==> src/rtl/counter_pkg.sv <==
// counter_pkg: shared direction constants and load clamping for the counter collection
package counter_pkg;
  localparam logic CNT_UP = 1'b1;
  localparam logic CNT_DN = 1'b0;
  function automatic logic [16:0] clamp_load(input logic [16:0] d, input logic [16:0] modulus);
    return (d >= modulus) ? modulus - 17'd1 : d;
  endfunction
endpackage

==> src/rtl/counter_next_val.sv <==
// counter_next_val: next count, wrap and terminal-count logic (saturating when UPDOWN_COUNTER_SAT_EN is defined)
module counter_next_val
  import counter_pkg::*;
#(
  parameter int WIDTH = 3,
  parameter int MODULUS = 8
) (
  input  logic             reset,
  input  logic             en,
  input  logic             up_dn,
  input  logic             load,
  input  logic [WIDTH-1:0] d,
  input  logic [WIDTH-1:0] q,
  output logic [WIDTH-1:0] q_nxt,
  output logic             wrap_nxt,
  output logic             tc
);
  localparam logic [WIDTH:0] MAX = (WIDTH+1)'(MODULUS - 1);
  logic [WIDTH:0] q_ext, up_val, dn_val, ld_val;
  logic at_max, at_zero, wrap_step;
  // one-step move in WIDTH+1 bits so MODULUS = 2**WIDTH cannot overflow
  always_comb begin
    q_ext = {1'b0, q};
    at_max = q_ext == MAX;
    at_zero = q_ext == '0;
    ld_val = (WIDTH+1)'(clamp_load(17'(d), 17'(MODULUS)));
`ifdef UPDOWN_COUNTER_SAT_EN
    up_val = at_max ? MAX : q_ext + 1'b1;
    dn_val = at_zero ? '0 : q_ext - 1'b1;
    wrap_step = 1'b0;
`else
    up_val = at_max ? '0 : q_ext + 1'b1;
    dn_val = at_zero ? MAX : q_ext - 1'b1;
    wrap_step = (up_dn == CNT_UP) ? at_max : at_zero;
`endif
    q_nxt = !reset ? '0 : load ? WIDTH'(ld_val) : en ? WIDTH'((up_dn == CNT_UP) ? up_val : dn_val) : q;
    wrap_nxt = reset & ~load & en & wrap_step;
    tc = reset & en & ~load & ((up_dn == CNT_UP) ? at_max : at_zero);
  end
endmodule

==> src/rtl/updown_mod_counter.sv <==
// updown_mod_counter: synchronous up/down modulo counter with load, tc and wrap (UPDOWN_COUNTER_SAT_EN selects saturation)
module updown_mod_counter
  import counter_pkg::*;
#(
  parameter int WIDTH = 3,
  parameter int MODULUS = 8
) (
  input  logic             clk,
  input  logic             reset,
  input  logic             en,
  input  logic             up_dn,
  input  logic             load,
  input  logic [WIDTH-1:0] d,
  output logic [WIDTH-1:0] Q,
  output logic             tc,
  output logic             wrap
);
  logic [WIDTH-1:0] q_nxt;
  logic wrap_nxt;
  counter_next_val #(.WIDTH(WIDTH), .MODULUS(MODULUS)) u_next (
    .reset(reset), .en(en), .up_dn(up_dn), .load(load), .d(d), .q(Q),
    .q_nxt(q_nxt), .wrap_nxt(wrap_nxt), .tc(tc)
  );
  // count and wrap registers update together; reset is folded into q_nxt/wrap_nxt
  always_ff @(posedge clk) begin
    Q <= q_nxt;
    wrap <= wrap_nxt;
  end
endmodule

==> config.mk <==
export PLATFORM = asap7
export DESIGN_NAME = updown_mod_counter
export DESIGN_NICKNAME = d
export VERILOG_FILES = /design/src/rtl/counter_pkg.sv /design/src/rtl/counter_next_val.sv /design/src/rtl/updown_mod_counter.sv
export SDC_FILE = /design/constraint.sdc
export NUM_CORES = 1
export LEC_CHECK = 0
export ABC_CLOCK_PERIOD_IN_PS = 210
export BUFFER_PORTS_ARGS = -buffer_cell BUFx2_ASAP7_75t_R
export CORE_AREA = 1.2 1.2 5.3 5.5
export CORNER = BC
export DETAILED_ROUTE_END_ITERATION = 16
export DIE_AREA = 0 0 6.5 6.7
export SYNTH_ARGS = -nofsm -noshare
export SYNTH_HDL_FRONTEND = slang
export SYNTH_SLANG_ARGS = --single-unit
==> constraint.sdc <==
# times in ps, capacitances in fF
create_clock -name clk -period 210 [get_ports clk]
set_clock_uncertainty 20 [all_clocks]
set_input_delay 10.5 -clock clk [delete_from_list [all_inputs] [get_ports clk]]
set_output_delay 10.5 -clock clk [all_outputs]
set_load 2 [all_outputs]
==> flow_summary_export.csv, run 1 <==
group,metric,value,unit
cts,postCtsResizedCells,0,
yosys,synth-seq-cells,4,
sta,tns,0,ps
global_routing,grt_pass1_wl,130,µm
run_status,status,"finished, final reports clean",
yosys,yosysTopAreaCell,"DFFHQNx1",
sta,finalHoldViolations,0,
critical_path,critPathBufInv,2,
yosys,avgSynthCellArea,0.119,µm²
yosys,yosys.area.top_type_share,29.7,%
cts,cts.sinks,4,
cts,holdBufCountCts,4,
sta,min_period,183,ps
cts,path_clk_slew,9,ps
yosys,ys_seq_area_share,29.7,%
die,io_pins,13,
sta,period_share,87.4,%
route,dr.pass1.iters,2,
route,wl_m3,29,µm
final_layout,nets,62,
critical_path,worstPathArrival,153,ps
route,drc,0,
global_routing,grt.overflow.total,0,
yosys,netlist_instances,33,
cts,cts_htree_levels,1,
critical_path,cp-startpoint,"Q[1]",
die,initial_core_util,23.9,%
worst_hold_path,worstHoldStart,"d[0]",
critical_path,cpPeakStageDelay,53,ps
critical_path,cp_slowest_cell,"DFFHQNx1",
cts,clock_latency,26,ps
route,wl_m2,32,µm
critical_path,crit_path_start_kind,"flop",
die,dieArea,43.6,µm²
sta,rsz0062_at_grt,"false",
final_layout,fin_cells,82,
pwr,powerDensity,15200,mW/mm²
route,wl,83,µm
final_layout,layout_common_cells,"BUFx2, INVx1, DFFHQNx1",
placed_design,dpl_worst_slack,41.2,ps
global_routing,grt_pass1_vias,321,
yosys,yosys.cell_types.count,19,
route,vias,350,
final_layout,final_common_cell,"BUFx2",
die,die_x,6.50,µm
sta,finalMaxSlewViolations,0,
final_layout,syn_to_final_growth,57.6,%
yosys,synth_warnings,1,
final_layout,drive_above_1_share,61.5,%
critical_path,r2r-start,"Q[0]",
placed_design,gp_congestion,0.449,
route,drtIter0Drc,4,
placed_design,io_buffer_count,12,
pwr,ir_drop,3.91,mV
critical_path,worstPathMaxFanout,5,
flow_run,drv_cap,0,
cts,cts.path.max_buffers,2,
sta,worst_slack,26.5,ps
cts,numCtsBuffers,3,
final_layout,num_antenna_cells,0,
route,vias_per_cell,4.27,
sta,slew-limit-headroom,84.7,%
placed_design,numPlacedInstances,75,
die,coreArea,16.4,µm²
yosys,synth.area.top_cells,"DFFHQNx1, AND2x2, INVx1",
die,fp-row-count,15,
route,postRouteAntennaNets,0,
route,wl_per_cell,1.01,µm
yosys,syn_area,3.92,µm²
placed_design,dp_hpwl,63.6,µm
cts,cts-root-buf,"BUFx2",
worst_hold_path,min_path_type,"in -> reg",
sta,tightest_slew,49.0,ps
pwr,leakage,3.65,nW
critical_path,cp_top_family,"flip-flops",
route,wl_m4,13,µm
critical_path,critPathRequiredTime,180,ps
sta,finalSetupViolCount,0,
route,top_layer,"M5",
die,die_y,6.70,µm
cts,cts_tree,"done",
sta,max_freq,5.45,GHz
critical_path,cp_cell_sequence,"OR4x1 -> INVx1 -> OA211x2 -> BUFx2",
cts,cts_setup_buffers,0,
yosys,syn_nets,41,
global_routing,grt_max_degree,7,
sta,holdWs,0.362,ps
critical_path,critPathKind,"reg -> out",
global_routing,grt_use_total,2.65,%
critical_path,critPathCaptureType,"output pin",
[per-layer routing]
metal,global-route usage (%),vias up
M6,0,0
M5,2.16,0
M7,0,-
M2,4.68,173
M3,3.58,20
M4,3.10,9
M1,-,148
[cells in the mapped netlist]
cell,instances
AO21x1,2
DFFHQNx1,4
XNOR2x1,1
AND5x1,1
OA211x2,2
AND2x4,1
AND4x2,1
AND2x2,3
AO221x2,1
INVx3,1
NAND2x1,1
XOR2x2,1
AND3x1,1
OR3x1,3
XNOR2x2,1
INVx1,6
OR2x2,1
OR4x1,1
INVx4,1
[worst paths after layout]
path,end,slack [ps],depth (start not counted)
max,tc,27,4
min,Q[0],0.4,4
max reg2reg,Q[1],44,4
min reg2reg,Q[2],43,2
[worst min-delay path: cells and delay by family]
kind / cells / cell delay, ps
and+or+nand+nor: 2 / 25
buffers and inverters: 1 / 10
AOI/OAI and AO/OA: 1 / 11
[registers in the layout, indices dropped and copies added (netlist names)]
name and cells:
Q 3, wrap 1
[kinds of logic after synthesis]
logic type,count (synthesis),synth area share (%)
buf+inv,8,10.8
simple gates,13,32.3
compound gates,5,14.5
flops,4,29.7
xor+xnor,3,12.6
[stage by stage]
step	util, %	area (µm²)	power, mW
floorplan	-	3.92	0.0527
global placement	34.6	5.67	0.0605
detailed placement	34.6	5.67	0.0605
CTS	37.7	6.18	0.0942
global route	37.7	6.18	0.0974
finish	37.7	6.18	0.0938
[power by group]
part | internal, mW | leakage, nW | switching, mW
combinational | 0.0165 | 2.87 | 0.00968
clock | 0.0189 | 0.130 | 0.0134
sequential | 0.0315 | 0.645 | 0.00385
total | 0.0668 | 3.65 | 0.0270
[final cells by class]
type,instances,area [µm²]
Inverter,8,0.423
Sequential cell,4,1.17
Clock buffer,3,0.219
Timing Repair Buffer,16,1.17
Fill cell,85,10.2
Tap cell,30,0.875
Multi-Input combinational cell,21,2.33
No activity file was read; power rests on OpenSTA's default activity.
==> run 2, diff against run 1 <==
- PLACE_DENSITY: default -> 0.55
==> run 2 against run 1 <==
- critical path depth did not move
- total power decreased by 1.5%
- clock power shrank 5%
- largest power group unchanged
- non-clock buffer count stayed put
- register-to-register slack hardly changed
- die area stayed put
- sequential power about the same
- clock-buffer cell count unchanged
- maximum frequency down 0.33%
- highest routed layer unchanged
==> flow_summary_export.csv, run 2 (same netlist as run 1, synthesis figures left out) <==
group,metric,value,unit
pwr,pwr-share-seq,38.4,%
cts,path_clk_slew,7,ps
sta,finalMaxSlewViolations,0,
worst_hold_path,whs_path_depth,4,
sta,tightest_slew,51.2,ps
die,coreArea,16.4,µm²
critical_path,worst_r2r_path_depth,4,
critical_path,worstPathArrival,154,ps
route,dr.pass1.iters,2,
placed_design,gp_congestion,0.449,
route,vias_per_cell,4.21,
critical_path,crit_path_start_kind,"flop",
die,io_pins,13,
final_layout,num_antenna_cells,0,
die,dieArea,43.6,µm²
pwr,p_sw_share,27.6,%
flow_run,drv_cap,0,
die,die_x,6.50,µm
placed_design,io_buffer_count,12,
critical_path,cp_cell_sequence,"OR4x1 -> INVx1 -> OA211x2 -> BUFx2",
global_routing,grt_max_degree,7,
final_layout,layout_common_cells,"BUFx2, INVx1, DFFHQNx1",
route,postRouteAntennaNets,0,
route,wl_per_cell,0.976,µm
critical_path,worstPathMaxFanout,5,
sta,period_share,87.7,%
global_routing,grt_pass1_wl,124,µm
pwr,cell_internal_pwr,0.0668,mW
sta,max_freq,5.43,GHz
global_routing,use_m3,4.04,%
final_layout,syn_to_final_growth,57.6,%
pwr,powerDensity,14900,mW/mm²
sta,min_period,184,ps
sta,finalHoldViolations,0,
cts,cts.path.max_buffers,2,
placed_design,dp_hpwl,64.1,µm
route,drc,0,
sta,slew-limit-headroom,84.0,%
pwr,combinationalPowerShare,28.3,%
die,fp-row-count,15,
final_layout,largest_register_ffs,3,
critical_path,critPathCaptureType,"output pin",
route,drtIter0Drc,10,
route,vias,345,
global_routing,use_m2,3.41,%
cts,cts-root-buf,"BUFx2",
die,initial_core_util,23.9,%
pwr,clockPowerShare,33.3,%
run_status,status,"finished, final reports clean",
worst_hold_path,min_path_type,"in -> reg",
route,wl,80,µm
sta,rsz0062_at_grt,"false",
cts,postCtsResizedCells,0,
global_routing,gr-usage-m4,3.59,%
critical_path,cp_slowest_cell,"DFFHQNx1",
sta,finalSetupViolCount,0,
global_routing,busiest_layer,"M3",
cts,clock_latency,25,ps
cts,cts.sinks,4,
final_layout,largest_register,"Q",
critical_path,critPathRequiredTime,180,ps
placed_design,dpl_worst_slack,41.3,ps
global_routing,grt.overflow.total,0,
pwr,switchingPower,0.0255,mW
sta,worst_slack,25.9,ps
sta,holdWs,1.48,ps
final_layout,drive_above_1_share,61.5,%
cts,cts_htree_levels,1,
final_layout,reg.largest.list,"Q x3, wrap x1",
global_routing,grt_pass1_vias,326,
die,die_y,6.70,µm
global_routing,grt_use_total,2.44,%
critical_path,critPathKind,"reg -> out",
sta,tns,0,ps
final_layout,nets,62,
cts,numCtsBuffers,3,
pwr,ir_drop,3.24,mV
critical_path,cpPeakStageDelay,54,ps
pwr,leakage,3.65,nW
final_layout,final_common_cell,"BUFx2",
cts,cts_tree,"done",
run 2: cell counts in the layout (fill, tap and decap cells not counted):
No cell type changed its count.
run 2: cell type report:
type / instances / area, µm²
clock buffer: 3 / 0.219
sequential: 4 / 1.17
inverter: 8 / 0.423
timing repair buffer: 16 / 1.17
multi-input combinational: 21 / 2.33
fill: 96 / 10.2
tap: 30 / 0.875
run 2: worst paths after layout:
kind / startpoint / to / slack, ps
setup / recovery: Q[1] / tc / 26
hold / removal: d[0] / Q[0] / 1
setup reg to reg: Q[0] / Q[1] / 44
hold reg to reg: Q[2] / Q[2] / 43
run 2: layer usage:
layer	vias up	routed length [µm]	part of all wire, %
M7	-	0	0
M6	0	0	0
M2	164	25	31
M5	0	5	6.3
M3	23	31	39
M1	149	-	-
M4	9	16	20
run 2: power by group through the flow:
| stage | logic (mW) | registers (mW) | clock network, mW |
|---|---|---|---|
| detailed placement | 0.0247 | 0.0359 | 0 |
| finish | 0.0262 | 0.0354 | 0.0308 |
| CTS | 0.0264 | 0.0354 | 0.0313 |
| floorplan | 0.0172 | 0.0355 | 0 |
| global placement | 0.0247 | 0.0359 | 0 |
| global route | 0.0273 | 0.0356 | 0.0330 |
run 2: metrics by stage:
step	utilization (%)	cells	cell area, µm²	power, mW
after floorplan	-	33	3.92	0.0527
after global placement	34.6	75	5.67	0.0606
after detailed placement	34.6	75	5.67	0.0605
after CTS	37.7	82	6.18	0.0930
after global routing	37.7	82	6.18	0.0959
final	37.7	82	6.18	0.0924
run 2: worst max-delay path: cells and delay by family, from the launching register on:
kind / cells / cell delay [ps]
simple gates: 1 / 32
flops: 1 / 54
buf+inv: 2 / 22
compound gates: 1 / 19
run 2: what timing repair did:
action,CTS,global route
setup buffers,0,0
hold buffers,4,0
hold endpoints to repair,4,0
